===== src/rtl/mcpu_prog_loader.sv =====
// Program loader/dumper: CLEAR, LOAD and DUMP engine for the CPU's unified RAM.
// Ports: cmd stream, in (load) and out (dump) streams, RAM port, cpu_hold/busy/done/err; csum with MCPU_LOADER_CHECKSUM_EN.
module mcpu_prog_loader #(
  parameter int WORD_SIZE  = 16,
  parameter int ADDR_WIDTH = 8,
  parameter int RAM_SIZE   = 256
) (
  input  logic                  clk,
  input  logic                  reset,
  input  logic                  cmd_valid,
  output logic                  cmd_ready,
  input  logic [1:0]            cmd_op,
  input  logic [ADDR_WIDTH-1:0] cmd_base,
  input  logic [ADDR_WIDTH:0]   cmd_len,
  input  logic                  in_valid,
  output logic                  in_ready,
  input  logic [WORD_SIZE-1:0]  in_data,
  output logic                  out_valid,
  input  logic                  out_ready,
  output logic [WORD_SIZE-1:0]  out_data,
  output logic                  mem_we,
  output logic [ADDR_WIDTH-1:0] mem_addr,
  output logic [WORD_SIZE-1:0]  mem_wdata,
  input  logic [WORD_SIZE-1:0]  mem_rdata,
`ifdef MCPU_LOADER_CHECKSUM_EN
  output logic [WORD_SIZE-1:0]  csum,
`endif
  output logic                  cpu_hold,
  output logic                  busy,
  output logic                  done,
  output logic                  err
);

  typedef enum logic [2:0] {
    S_IDLE,
    S_CLEAR,
    S_LOAD,
    S_DUMP_RD,
    S_DUMP_CAP,
    S_DUMP_OUT,
    S_DONE
  } state_t;

  localparam logic [1:0] OP_CLEAR = 2'b00;
  localparam logic [1:0] OP_LOAD  = 2'b01;
  localparam logic [1:0] OP_DUMP  = 2'b10;
  localparam logic [1:0] OP_RSVD  = 2'b11;

  localparam logic [ADDR_WIDTH+1:0] LP_SIZE = (ADDR_WIDTH+2)'(RAM_SIZE);

  state_t                r_state;
  state_t                w_next;
  logic [ADDR_WIDTH-1:0] r_addr;
  logic [ADDR_WIDTH:0]   r_cnt;
  logic [WORD_SIZE-1:0]  r_out;
  logic [1:0]            r_op;
  logic                  r_err;
  logic                  r_hold;

  logic [ADDR_WIDTH+1:0] w_end;
  logic                  w_bad;
  logic                  w_len0;
  logic                  w_last;
  logic                  w_step;

  assign w_end  = {2'b00, cmd_base} + {1'b0, cmd_len};
  assign w_bad  = (cmd_op == OP_RSVD) || (w_end > LP_SIZE);
  assign w_len0 = (cmd_len == '0);
  assign w_last = (r_cnt == (ADDR_WIDTH+1)'(1));

  assign mem_addr  = r_addr;
  assign out_data  = r_out;
  assign out_valid = (r_state == S_DUMP_OUT);
  assign busy      = (r_state != S_IDLE);
  assign done      = (r_state == S_DONE);
  assign err       = r_err;
  assign cpu_hold  = r_hold;

  always_ff @(posedge clk) begin
    if (reset) r_state <= S_IDLE;
    else       r_state <= w_next;
  end

  always_comb begin
    w_next    = r_state;
    cmd_ready = 1'b0;
    in_ready  = 1'b0;
    mem_we    = 1'b0;
    mem_wdata = '0;
    w_step    = 1'b0;
    unique case (r_state)
      S_IDLE: begin
        cmd_ready = 1'b1;
        if (cmd_valid) begin
          if (w_bad || w_len0) begin
            w_next = S_DONE;
          end else begin
            unique case (cmd_op)
              OP_CLEAR: w_next = S_CLEAR;
              OP_LOAD:  w_next = S_LOAD;
              OP_DUMP:  w_next = S_DUMP_RD;
              default:  w_next = S_DONE;
            endcase
          end
        end
      end
      S_CLEAR: begin
        mem_we = 1'b1;
        w_step = 1'b1;
        if (w_last) w_next = S_DONE;
      end
      S_LOAD: begin
        in_ready  = 1'b1;
        mem_we    = in_valid;
        mem_wdata = in_data;
        w_step    = in_valid;
        if (in_valid && w_last) w_next = S_DONE;
      end
      S_DUMP_RD:  w_next = S_DUMP_CAP;
      S_DUMP_CAP: w_next = S_DUMP_OUT;
      S_DUMP_OUT: begin
        w_step = out_ready;
        if (out_ready) w_next = w_last ? S_DONE : S_DUMP_RD;
      end
      S_DONE:  w_next = S_IDLE;
      default: w_next = S_IDLE;
    endcase
  end

  // Pointer stays on the final word so it never wraps past the top of RAM.
  always_ff @(posedge clk) begin
    if (reset) begin
      r_addr <= '0;
      r_cnt  <= '0;
      r_out  <= '0;
      r_op   <= OP_CLEAR;
      r_err  <= 1'b0;
      r_hold <= 1'b1;
    end else begin
      if (r_state == S_IDLE && cmd_valid) begin
        r_addr <= cmd_base;
        r_cnt  <= cmd_len;
        r_op   <= cmd_op;
        r_err  <= w_bad;
        r_hold <= 1'b1;
      end
      if (w_step) begin
        r_cnt <= r_cnt - (ADDR_WIDTH+1)'(1);
        if (!w_last) r_addr <= r_addr + ADDR_WIDTH'(1);
      end
      if (r_state == S_DUMP_CAP) r_out <= mem_rdata;
      // Only a clean LOAD releases the CPU.
      if (r_state == S_DONE && r_op == OP_LOAD && !r_err) r_hold <= 1'b0;
    end
  end

`ifdef MCPU_LOADER_CHECKSUM_EN
  logic [WORD_SIZE-1:0] r_csum;
  assign csum = r_csum;

  always_ff @(posedge clk) begin
    if (reset) begin
      r_csum <= '0;
    end else if (r_state == S_IDLE && cmd_valid) begin
      r_csum <= '0;
    end else if (r_state == S_LOAD && in_valid) begin
      r_csum <= r_csum + in_data;
    end else if (r_state == S_DUMP_OUT && out_ready) begin
      r_csum <= r_csum + r_out;
    end
  end
`endif

endmodule


===== config.mk =====
export PLATFORM = ihp-sg13g2
export DESIGN_NAME = mcpu_prog_loader
export DESIGN_NICKNAME = d
export VERILOG_FILES = /design/src/rtl/mcpu_prog_loader.sv
export SDC_FILE = /design/constraint.sdc
export NUM_CORES = 1
export LEC_CHECK = 0
export BUFFER_PORTS_ARGS = -buffer_cell sg13g2_buf_2
export CAP_MARGIN = 20
export CORE_MARGIN = 20
export CORE_UTILIZATION = 55
export DETAILED_ROUTE_END_ITERATION = 8
export GPL_TIMING_DRIVEN = 0
export PLACE_DENSITY = 0.87
export SETUP_SLACK_MARGIN = 0.4
export SLEW_MARGIN = 20
export SYNTH_ARGS = -nofsm -noshare
export SYNTH_HDL_FRONTEND = slang
export SYNTH_SLANG_ARGS = --single-unit

===== constraint.sdc =====
create_clock -name clk -period 3.4 [get_ports clk]
set_input_delay 0.34 -clock clk [delete_from_list [all_inputs] [get_ports clk]]
set_output_delay 0.34 -clock clk [all_outputs]
set_load 0.02 [all_outputs]

**Yosys cells after proc, flatten, opt, wreduce, memory -nomap -nowiden**

Cells that the tools add are included.

- Order comparisons: 1
- Divide/modulo/power cells: 0
- Shift-type cells: 0
- Add/sub/neg operators: 3
- Multipliers: 0
- Reductions and logical operators: 14
- Muxes and demuxes: 20
- Bitwise logic cells: 0
- Eq/ne operators: 15

Operator list:

| kind | count |
|---|---|
| 2-to-1 mux 8 bit | 3 |
| 2-to-1 mux 3 bit | 6 |
| 2-to-1 mux 9 bit | 2 |
| one-hot mux 3 bit (6 select lines) | 1 |
| 2-to-1 mux 16 bit | 1 |
| adder 8 x 9 -> 10 bit | 1 |
| greater-than comparator 10 x 9 -> 1 bit (second input constant) | 1 |
| == test 3 bit (second input constant) | 3 |
| == test 9 x 1 -> 1 bit (second input constant) | 1 |
| logical NOT 9 bit | 1 |
| one-hot mux 3 bit (3 select lines) | 1 |
| subtractor 9 x 1 -> 9 bit (second input constant) | 1 |
| adder 8 x 1 -> 8 bit (second input constant) | 1 |
| == test 3 x 2 -> 1 bit (second input constant) | 2 |
| inequality test 2 bit (second input constant) | 3 |
| == test 2 x 1 -> 1 bit (second input constant) | 2 |
| == test 2 bit (second input constant) | 2 |
| logical AND 1 bit | 4 |
| 2-to-1 mux 1 bit | 4 |
| AND reduction 4 bit | 1 |
| nonzero test 2 bit | 2 |
| == test 3 x 1 -> 1 bit (second input constant) | 1 |
| logical NOT 3 bit | 1 |
| one-hot mux 1 bit (3 select lines) | 1 |
| other kinds (6) | 7 |

- Bits in registers: 40
- Logic and storage cells: 60
- Bits in latches: 0
- Bits of input ports: 56
- RAM bits: 0
- Memories: 0
- Output and inout bits: 48
- Bits in read-only memories: 0

**Longest topological paths before layout**

Gate-level depths: netlist of the first run.

- Depth after elaboration: 7
- Gate-level depth with buffers: 10
- Gate-level depth less buffers: 9

**Worst setup path before layout of the first run**

No wires, ideal clock.

- Kind: input to register
- Start point: input cmd_len[0]
- End point: register r_state[0]
- Path buffers: 0
- Setup slack: 1789 ps
- Data required time: 3262 ps
- Setup time: 138 ps
- Stages on the path: 9
- Arrival time: 1473 ps
- Cells stage by stage: a21o_1 -> a221oi_1 -> or2_1 -> a221oi_1 -> a21oi_1 -> o21ai_1 -> a221oi_1 -> or4_1 -> a221oi_1

- Word-level cells in the longest chain between the ends: 7
- Elaborated cells on any way between the ends: 8
- Those cells by class: add/sub (1); order compare (1); mux (3); reduce/logical (3)

Ends and longest elaborated chain:

| what | RTL line | text |
|---|---|---|
| start, declared | 14 | `input logic [ADDR_WIDTH:0] cmd_len,` |
| adder 8 x 9 -> 10 bit | 66 | `assign w_end = {2'b00, cmd_base} + {1'b0, cmd_len};` |
| greater-than comparator 10 x 9 -> 1 bit | 67 | `assign w_bad = (cmd_op == OP_RSVD) \|\| (w_end > LP_SIZE);` |
| logical OR 1 bit | 67 |  |
| logical OR 1 bit (*) | 95 | `if (w_bad \|\| w_len0) begin` |
| 2-to-1 mux 3 bit (*) | 95 |  |
| 2-to-1 mux 3 bit (*) | 94 | `if (cmd_valid) begin` |
| one-hot mux 3 bit (6 select lines) (*) | 91 | `unique case (r_state)` |
| end signal, assigned | 81 | `else r_state <= w_next;` |
| end, declared | 51 | `state_t r_state;` |

Every way passes the cells marked *; elsewhere a longest branch is shown, timed or not. The select of a mux whose other input is x is not followed.
A chain may end at the register's enable or synchronous reset.

**Final worst setup path of the first run**

- Start point: register r_state[0]
- End point: output mem_wdata[8]

- Word-level cells in the longest chain between the ends: 2

Ends and longest elaborated chain:

| what | RTL line | text |
|---|---|---|
| == test 3 x 2 -> 1 bit | 91 |  |
| 2-to-1 mux 16 bit | 91 |  |
| end, declared | 23 | `output logic [WORD_SIZE-1:0] mem_wdata,` |

No other way between the ends.

==> results of run 1 <==
path summary, 6_finish.rpt:
kind,endpoint,depth (start not counted),slack (ps)
setup / recovery,mem_wdata[8],7,1550
hold / removal,out_data[3],3,280
setup reg to reg,mem_addr[3],11,1630
hold reg to reg,out_data[3],2,290
stage by stage:
step | cell area (µm²) | setup slack [ps] | hold WS [ps] | instances
2_1_floorplan | 4840 | 1790 | 278 | 365
3_3_place_gp | 5770 | 1530 | 282 | 468
3_5_place_dp | 5850 | 1420 | 286 | 479
4_1_cts | 5980 | 1550 | 273 | 488
5_1_grt | 5980 | 1400 | 254 | 488
6_report | 5980 | 1550 | 285 | 488
Yosys cell counts:
cell,instances
a22oi_1,4
nand2b_1,7
or3_1,1
a21oi_2,1
a221oi_1,12
nor2_1,33
a21oi_1,48
nor2b_1,7
dfrbpq_1,40
o21ai_1,13
nor3_1,8
nand3b_1,1
nor2b_2,1
and3_1,5
inv_1,15
xor2_1,1
nand4_1,3
tiehi,1
buf_4,1
nand3_1,17
nand2_1,50
a21o_1,6
and4_1,1
or4_1,1
buf_1,10
and2_1,21
buf_8,1
and2_2,1
mux2_1,3
nor4_1,4
or2_1,5
nand2_2,1
xnor2_1,3
flip-flops by register name, summed over array words and instances (netlist names):
signal    flops
r_op          2
r_state       3
out_data     16
mem_addr      8
err           1
cpu_hold      1
r_cnt         9
tightest hold or removal path: cells and delay by family:
family / cells / cell delay, ps
buf+inv: 1 / 60
compound gates: 1 / 50
simple gates: 1 / 30
routing by layer:
metal	part of all wire	vias to the layer above	GRT usage
Metal2	0.49	1249	0.224
Metal1	-	1447	-
Metal5	0.0036	-	0
Metal3	0.45	98	0.140
Metal4	0.056	2	0.000272
report_power, final:
| part | switching, mW | internal, mW |
|---|---|---|
| combinational | 0.414 | 0.288 |
| sequential | 0.0612 | 0.808 |
| clock | 0.0996 | 0.0969 |
layout make-up:
cell class | instances | area [µm²]
Multi-Input combinational cell | 258 | 2400
Sequential cell | 40 | 1960
Fill cell | 369 | 1910
Timing Repair Buffer | 114 | 1010
Tie cell | 40 | 290
Clock buffer | 9 | 131
Buffer | 12 | 111
Inverter | 15 | 81.6
cell families after synthesis:
group	Yosys count	synth area share
simple gates	167	0.312
compound gates	84	0.189
flops	40	0.430
buf+inv	27	0.0422
xor+xnor	4	0.0127
mux	3	0.0120
other cells	1	0.00159
==> impl_metrics.tcl, run 1 <==
set metrics [dict create \
    diodes 0 \
    syn_area_mm2 0.00455 \
    drv_slew 0 \
    metal2_length_um 5420 \
    grt_usage 0.0886 \
    ant_nets 0 \
    wl_metal3_um 5000 \
    layout_common_cells "buf_2 (103), nand2_1 (50), a21oi_1 (48)" \
    placementRows 23 \
    power_mw 1.77 \
    core_mm2 0.00789 \
    clock.fmax_ghz 0.542 \
    cts_resized 0 \
    path_buf_inv 5 \
    p_leak_nw 151 \
    avgViaCountPerCell 5.73 \
    syn_avg_cell_area_um2 14.0 \
    design.die.area_mm2 0.0172 \
    grt_pass1_wl_um 17100 \
    cts_buffers 9 \
    antenna_found_initial 0 \
    path_class "reg2out" \
    maxSlewHeadroom 0.836 \
    crit_top_cell "buf_1" \
    htree_levels 3 \
    cts.path.max_buffers 2 \
    arrival_ps 1510 \
    routed_wl_um 11100 \
    path_cells "buf_4 > buf_1 > nor3_1 > buf_1 > buf_1 > and2_1 > buf_2" \
    chipHeight_um 131 \
    wl_per_cell_um 22.7 \
    p_per_area_mw_per_mm2 296 \
    tightestPinTransition_ps 412 \
    crit_path_start_kind "register" \
    crit_start "r_state[0]" \
    finalSetupViolCount 0 \
    yosys-top-cells-area "dfrbpq_1 (43%), a21oi_1 (9.6%), nand2_1 (8.0%)" \
    dr.first_iter.drc_count 238 \
    die_w_um 131 \
    synthToLayoutAreaGrowth_pct 31.4 \
    rsz0062_at_grt "no" \
    grt_max_degree 9 \
    crit_path_max_incr_delay_ps 370 \
    clock_latency_ps 220 \
    ys_warn_count 1 \
    synthCells 326 \
    cts.sinks 40 \
    wl_metal4_um 623 \
    worstPathRequired_ps 3060 \
    fin_crit_ps 1850 \
    tns_ps 0 \
    yosys.area.top_type_share 0.430 \
    hpwl_um 9270 \
    cp_max_fo 8 \
    drc 0 \
    hold_viol_final 0 \
    fin_nets 546 \
    taps 0 \
    final_common_cell "buf_2" \
    drv_fanout 0 \
    ys_seq_area_frac 0.430 \
    drv_cap 0 \
    cts_setup_buffers 0 \
    synth.largest_area_cell "dfrbpq_1" \
    end_kind "output port" \
    worstHoldStart "mem_rdata[3]" \
    worst_path_max_delay_cell "nor3_1" \
    cts-root-buf "buf_4" \
    path_clk_slew_ps 40 \
    port_buffers 103 \
    rr_startpoint "r_state[0]" \
    yosysUniqueCellTypes 33 \
    gp_congestion 0.600 \
    status "finished clean" \
    grt_remaining_overflow 0 \
    start_util 0.577 \
    dr.pass1.iters 4 \
    postCtsHoldBufs 0 \
    vias 2796 \
    grt_pass1_vias 2699 \
    hold_class "in2reg" \
    peakVddDrop_mv 2.84 \
    finClkSkew_ps 4.01 \
    worst_path_dominant_cell_family "buffers and inverters" \
    period_share 0.543 \
    pin_count 104 \
    synth_seq_cells 40 \
    fin_util 0.758 \
    final_layout_size_suffix_gt1_frac 0.242 \
    tritoncts "done" \
]
Note: power is estimated with default switching activity, not from simulation.
==> run 2, diff against run 1 <==
--- a/config.mk
+++ b/config.mk
@@ -5,13 +5,14 @@
 export SDC_FILE = /design/constraint.sdc
 export NUM_CORES = 1
 export LEC_CHECK = 0
+export ABC_AREA = 1
 export BUFFER_PORTS_ARGS = -buffer_cell sg13g2_buf_2
 export CAP_MARGIN = 20
 export CORE_MARGIN = 20
-export CORE_UTILIZATION = 55
+export CORE_UTILIZATION = 51
 export DETAILED_ROUTE_END_ITERATION = 8
 export GPL_TIMING_DRIVEN = 0
-export PLACE_DENSITY = 0.87
+export PLACE_DENSITY = 0.82
 export SETUP_SLACK_MARGIN = 0.4
 export SLEW_MARGIN = 20
 export SYNTH_ARGS = -nofsm -noshare
==> constraint.sdc (replaced) <==
create_clock -name clk -period 1.7 [get_ports clk]
set_input_delay 0.17 -clock clk [delete_from_list [all_inputs] [get_ports clk]]
set_output_delay 0.17 -clock clk [all_outputs]
set_load 0.02 [all_outputs]
==> run 2 against run 1 <==
  * Register-to-register slack got worse by 1200 ps
  * Utilization increased by 1.7 points
  * Combinational power increased to 2.7 times the previous value
  * Clock-buffer cell count unchanged
  * Critical path depth increased by 10
  * Total power increased by 130%
  * Worst setup slack got worse by 1300 ps
  * Synthesized cell count increased by 2.1%
  * Clock power increased by 99%
  * Die area increased by 4.6%
  * Global-route usage increased by 0.081 points
  * Cell area increased by 10%
  * Largest cell class unchanged
==> impl_metrics.tcl, run 2 <==
set metrics [dict create \
    status "finished clean" \
    syn_area_mm2 0.00450 \
    drv_fanout 0 \
    fin_nets 596 \
    drv_slew 0 \
    crit_path_start_kind "input pin" \
    htree_levels 3 \
    largest_reg_flops 16 \
    period_share 0.836 \
    yosys-top-cells-area "dfrbpq_1 (44%), a21oi_1 (7.7%), o21ai_1 (6.8%)" \
    tns_ps 0 \
    crit_end "r_state[1]" \
    final_common_cell "buf_2" \
    worst_r2r_path_depth 11 \
    finalSetupViolCount 0 \
    tightestPinTransition_ps 199 \
    rsz0062_at_grt "yes" \
    yosysMostFrequentCell "inv_1" \
    end_kind "register" \
    dr.pass1.iters 5 \
    drc 0 \
    cp_max_fo 4 \
    rr_startpoint "r_cnt[6]" \
    synth_top_flop_cell "dfrbpq_1" \
    cts_buffers 9 \
    ys_seq_area_frac 0.435 \
    crit_cells 17 \
    fill_cells 378 \
    worstPathRequired_ps 1800 \
    clock.fmax_ghz 0.704 \
    synth.largest_area_cell "dfrbpq_1" \
    path_cells "buf_2 > xor2_1 > nand2_2 > nand2_2 > buf_1 > buf_1 > xnor2_1 > nand3_1 > a21oi_1 > nor2b_2 > nand2_2 > nand2_2 > nand2_2 > nor2b_2 > nand3_1 > nand2_1 > a21oi_2" \
    grt_pass1_vias 2725 \
    drv_cap 0 \
    yosysUniqueCellTypes 25 \
    path_buf_inv 3 \
    grt_remaining_overflow 0 \
    grt_usage 0.0894 \
    cts.sinks 40 \
    die_w_um 134 \
    gp_congestion 0.555 \
    cts.path.max_buffers 2 \
    start_util 0.530 \
    placementRows 24 \
    vias 2981 \
    layout_common_cells "buf_2 (104), buf_1 (55), inv_1 (42)" \
    worst_path_max_delay_cell "xor2_1" \
    cts-root-buf "buf_4" \
    antenna_found_initial 0 \
    timing.rr.end "mem_addr[6]" \
    crit_top_cell "nand2_2" \
    wl_per_cell_um 23.7 \
    crit_path_max_incr_delay_ps 180 \
    ys_warn_count 1 \
    hold_viol_final 0 \
    synthToLayoutAreaGrowth_pct 46.2 \
    chipHeight_um 134 \
    hpwl_um 9420 \
    maxSlewHeadroom 0.921 \
    synthTopCellsByCount "inv_1 (51), dfrbpq_1 (40), a21oi_1 (38), o21ai_1 (34), nand2_1 (32)" \
    path_clk_slew_ps 40 \
    grt_pass1_wl_um 17600 \
    fin_crit_ps 1420 \
    port_buffers 102 \
    p_leak_nw 166 \
    core_mm2 0.00849 \
    path_class "in2reg" \
    avgViaCountPerCell 5.54 \
    routed_wl_um 12800 \
    rrSetupSlack_ps 410 \
    ant_nets 0 \
    final_layout_size_suffix_gt1_frac 0.338 \
    hold_class "in2reg" \
    design.die.area_mm2 0.0179 \
    fin_util 0.775 \
    tritoncts "done" \
    taps 0 \
    syn_avg_cell_area_um2 13.5 \
    crit_start "cmd_len[2]" \
    worst_path_dominant_cell_family "simple AND/OR/NAND/NOR gates" \
    grt_max_degree 9 \
    dr.first_iter.drc_count 206 \
    synth_seq_cells 40 \
    arrival_ps 1520 \
    diodes 0 \
    finClkSkew_ps 4.56 \
    peakVddDrop_mv 5.49 \
    pin_count 104 \
    yosys.area.top_type_share 0.435 \
    clock_latency_ps 220 \
    synthCells 333 \
    postCtsHoldBufs 0 \
    p_per_area_mw_per_mm2 629 \
]
[run 2: cell count changes after synthesis, moves of 7 or more]
cell     previous run  this run
a21oi_1            48        38
and2_1             21         0
inv_1              15        51
nand2_1            50        32
nand2_2             1        18
nor2b_1             7        17
o21ai_1            13        34
xor2_1              1         8
[run 2: cell type report]
class	count	area [µm²]	share of cell area
Buffer	10	90.7	0.0138
Clock buffer	9	131	0.0198
Inverter	51	301	0.0457
Multi-Input combinational cell	231	2280	0.347
Sequential cell	40	1970	0.299
Tie cell	40	290	0.0441
Timing Repair Buffer	157	1520	0.231
[run 2: cells by family after synthesis]
kind of cell              synth area share
AOI/OAI and AO/OA                    0.196
DFF                                  0.435
xor gates and xnor gates            0.0419
other                              0.00161
buffers and inverters               0.0778
and+or+nand+nor                      0.248
[run 2: layer usage]
metal   wire length [µm]  up-vias  GRT usage
Metal1                 -     1499          -
Metal2              7290     1339      0.258
Metal3              4580      141      0.118
Metal4               877        2   0.000535
Metal5                 6        -          0
[run 2: metrics by stage]
| stage | std cells | instance area, µm² | setup WS (ps) | hold WS [ps] | power (mW) |
|---|---|---|---|---|---|
| global route | 538 | 6580 | 187 | 137 | 4.38 |
| floorplan | 372 | 4790 | 353 | 280 | 2.79 |
| CTS | 510 | 6200 | 374 | 139 | 3.86 |
| detailed placement | 484 | 5790 | 102 | 278 | 3.35 |
| global placement | 474 | 5720 | 169 | 275 | 3.27 |
| finish | 538 | 6580 | 279 | 145 | 4.14 |
[run 2: report_power, final]
group | internal, mW | switching, mW
Clock | 0.194 | 0.199
Sequential | 1.71 | 0.160
Combinational | 0.750 | 1.13
[run 2: worst reg2reg max path, delay by kind of cell (launching register included)]
family / cells / stage delay, ps
compound gates: 3 / 230
buf+inv: 4 / 290
flops: 1 / 210
simple gates: 4 / 450
[run 2: worst min-delay path by stage]
stage / from / to / depth (start not counted)
6_report: cmd_base[6] / mem_addr[6] / 3
5_1_grt: cmd_len[1] / r_cnt[1] / 3
4_1_cts: cmd_base[6] / mem_addr[6] / 3
3_5_place_dp: out_data[12] / out_data[12] / 2
3_3_place_gp: out_data[13] / out_data[13] / 2
2_1_floorplan: cmd_len[0] / r_cnt[0] / 2
[run 2: timing repair]
item | CTS | global route
gates resized for setup | 24 | 35
pin swaps | 10 | 14
setup endpoints to repair | 33 | 32
setup buffers | 17 | 28
==> run 3, diff against run 2 <==
==> constraint.sdc (replaced) <==
create_clock -name clk -period 1.5 [get_ports clk]
set_input_delay 0.15 -clock clk [delete_from_list [all_inputs] [get_ports clk]]
set_output_delay 0.15 -clock clk [all_outputs]
set_load 0.02 [all_outputs]
==> run 3 against run 2 <==
  * The run now ends with negative setup slack unresolved
  * Clock power rose by 45%
  * Sequential cell count did not move
  * Clock skew rose by 5.5 ps
  * Non-clock buffer count rose by 51
  * Critical path depth fell by 7
  * Via count rose by 31%
  * Worst setup slack got worse by 390 ps
  * Final cell count rose by 11%
  * Routed wire length rose by 56%
  * Utilization rose by 15 points
  * Die area did not move
  * Highest routed layer unchanged
==> impl_metrics.tcl, run 3 (same netlist as run 2, synthesis figures left out) <==
set metrics [dict create \
    cp_max_fo 3 \
    cts_buffers 9 \
    clock.fmax_ghz 0.621 \
    path_class "reg2reg" \
    cts.path.max_buffers 2 \
    use_metal4 0.00642 \
    wl_metal3_um 6560 \
    vias 3896 \
    grt_pass1_vias 2947 \
    gp_congestion 0.548 \
    period_share 1.07 \
    largest_reg_flops 16 \
    metal2_length_um 9630 \
    finClkSkew_ps 10.1 \
    arrival_ps 1710 \
    hpwl_um 9100 \
    worstPathRequired_ps 1600 \
    drc 0 \
    final_layout_size_suffix_gt1_frac 0.431 \
    p_per_area_mw_per_mm2 796 \
    port_buffers 102 \
    drv_cap 0 \
    layout_common_cells "buf_2 (107), buf_1 (77), tiehi (40)" \
    routed_wl_um 19900 \
    crit_path_start_kind "register" \
    maxSlewHeadroom 0.888 \
    hold_viol_final 0 \
    busiest_layer "Metal2" \
    worstHoldStart "cmd_len[1]" \
    cts-root-buf "buf_4" \
    ant_nets 0 \
    end_kind "register" \
    tightestPinTransition_ps 280 \
    violations "negative setup slack" \
    diodes 0 \
    wl_per_cell_um 33.3 \
    dr.first_iter.drc_count 573 \
    chipHeight_um 134 \
    wl_metal4_um 3660 \
    hold_path_end "r_cnt[1]" \
    finalWorstSetupSlack_ps -111 \
    use_metal2 0.300 \
    rrSetupSlack_ps -110 \
    finalSetupViolCount 3 \
    hold_class "in2reg" \
    timing.rr.end "r_state[0]" \
    final_common_cell "buf_2" \
    core_mm2 0.00849 \
    fin_nets 647 \
    die_w_um 134 \
    crit_start "r_cnt[5]" \
    taps 0 \
    drv_slew 0 \
    use_metal3 0.134 \
    rsz0062_at_grt "yes" \
    rr_startpoint "r_cnt[5]" \
    fin_util 0.922 \
    fin_crit_ps 1610 \
    status "finished, violations left" \
    dr.pass1.iters 5 \
    htree_levels 3 \
    grt_max_degree 9 \
    power_mw 6.24 \
    synthToLayoutAreaGrowth_pct 73.9 \
    p_leak_nw 142 \
    placed_area_mm2 0.00581 \
    path_clk_slew_ps 50 \
    worst_r2r_path_depth 10 \
    antenna_found_initial 0 \
    drv_fanout 0 \
    hold_path_depth 3 \
    grt_usage 0.104 \
    avgViaCountPerCell 6.54 \
    grt_pass1_wl_um 20300 \
    design.die.area_mm2 0.0179 \
    start_util 0.530 \
    clock_latency_ps 250 \
    postCtsHoldBufs 0 \
    peakVddDrop_mv 8.00 \
    tns_ps -256 \
    pin_count 104 \
    tritoncts "done" \
    cts.sinks 40 \
    grt_remaining_overflow 0 \
    placementRows 24 \
    final_area_mm2 0.00783 \
]
-- run 3: area by class of cell --
class	instances	area, µm²
timing repair buffer	208	2450
buffer	10	178
sequential	40	1980
inverter	51	318
clock buffer	16	181
multi-input combinational	231	2430
tie	40	290
fill	180	659
-- run 3: power by group --
group	switching (mW)	internal, mW	total (mW)
clock network	0.297	0.273	0.570
registers	0.214	1.95	2.16
logic	1.83	1.67	3.50
total	2.34	3.89	6.24
-- run 3: worst max path at each step --
stage                            end
after global placement    r_state[1]
after global routing      r_state[0]
after CTS                 r_state[1]
after detailed placement  r_state[1]
after floorplan           r_state[1]
final                     r_state[0]
-- run 3: routing by layer --
layer | vias up | part of all wire
Metal1 | 1617 | -
Metal2 | 1825 | 0.48
Metal3 | 446 | 0.33
Metal4 | 8 | 0.18
Metal5 | - | 0.0012
-- run 3: timing repair --
item | in CTS | in global routing
pin swaps | 14 | 41
resized for setup | 81 | 89
setup endpoints to repair | 56 | 61
setup buffers | 58 | 38
-- run 3: stage by stage --
stage                     setup slack (ps)  std cells  hold slack [ps]
final                                 -111        596             96.6
after global routing                  -160        596             80.6
after CTS                              221        558              105
after detailed placement             -65.3        484              277
after global placement               -17.0        474              274
after floorplan                        174        372              260
-- run 3: critical path, stage by stage (launching register included) --
cell and delay, ps:
dfrbpq_1 210, nor2_2 90, nand4_1 280, inv_1 150, a21oi_1 90, nand3b_1 150, a21oi_2 120, buf_1 100
buf_1 100, o21ai_1 70, a21oi_1 120
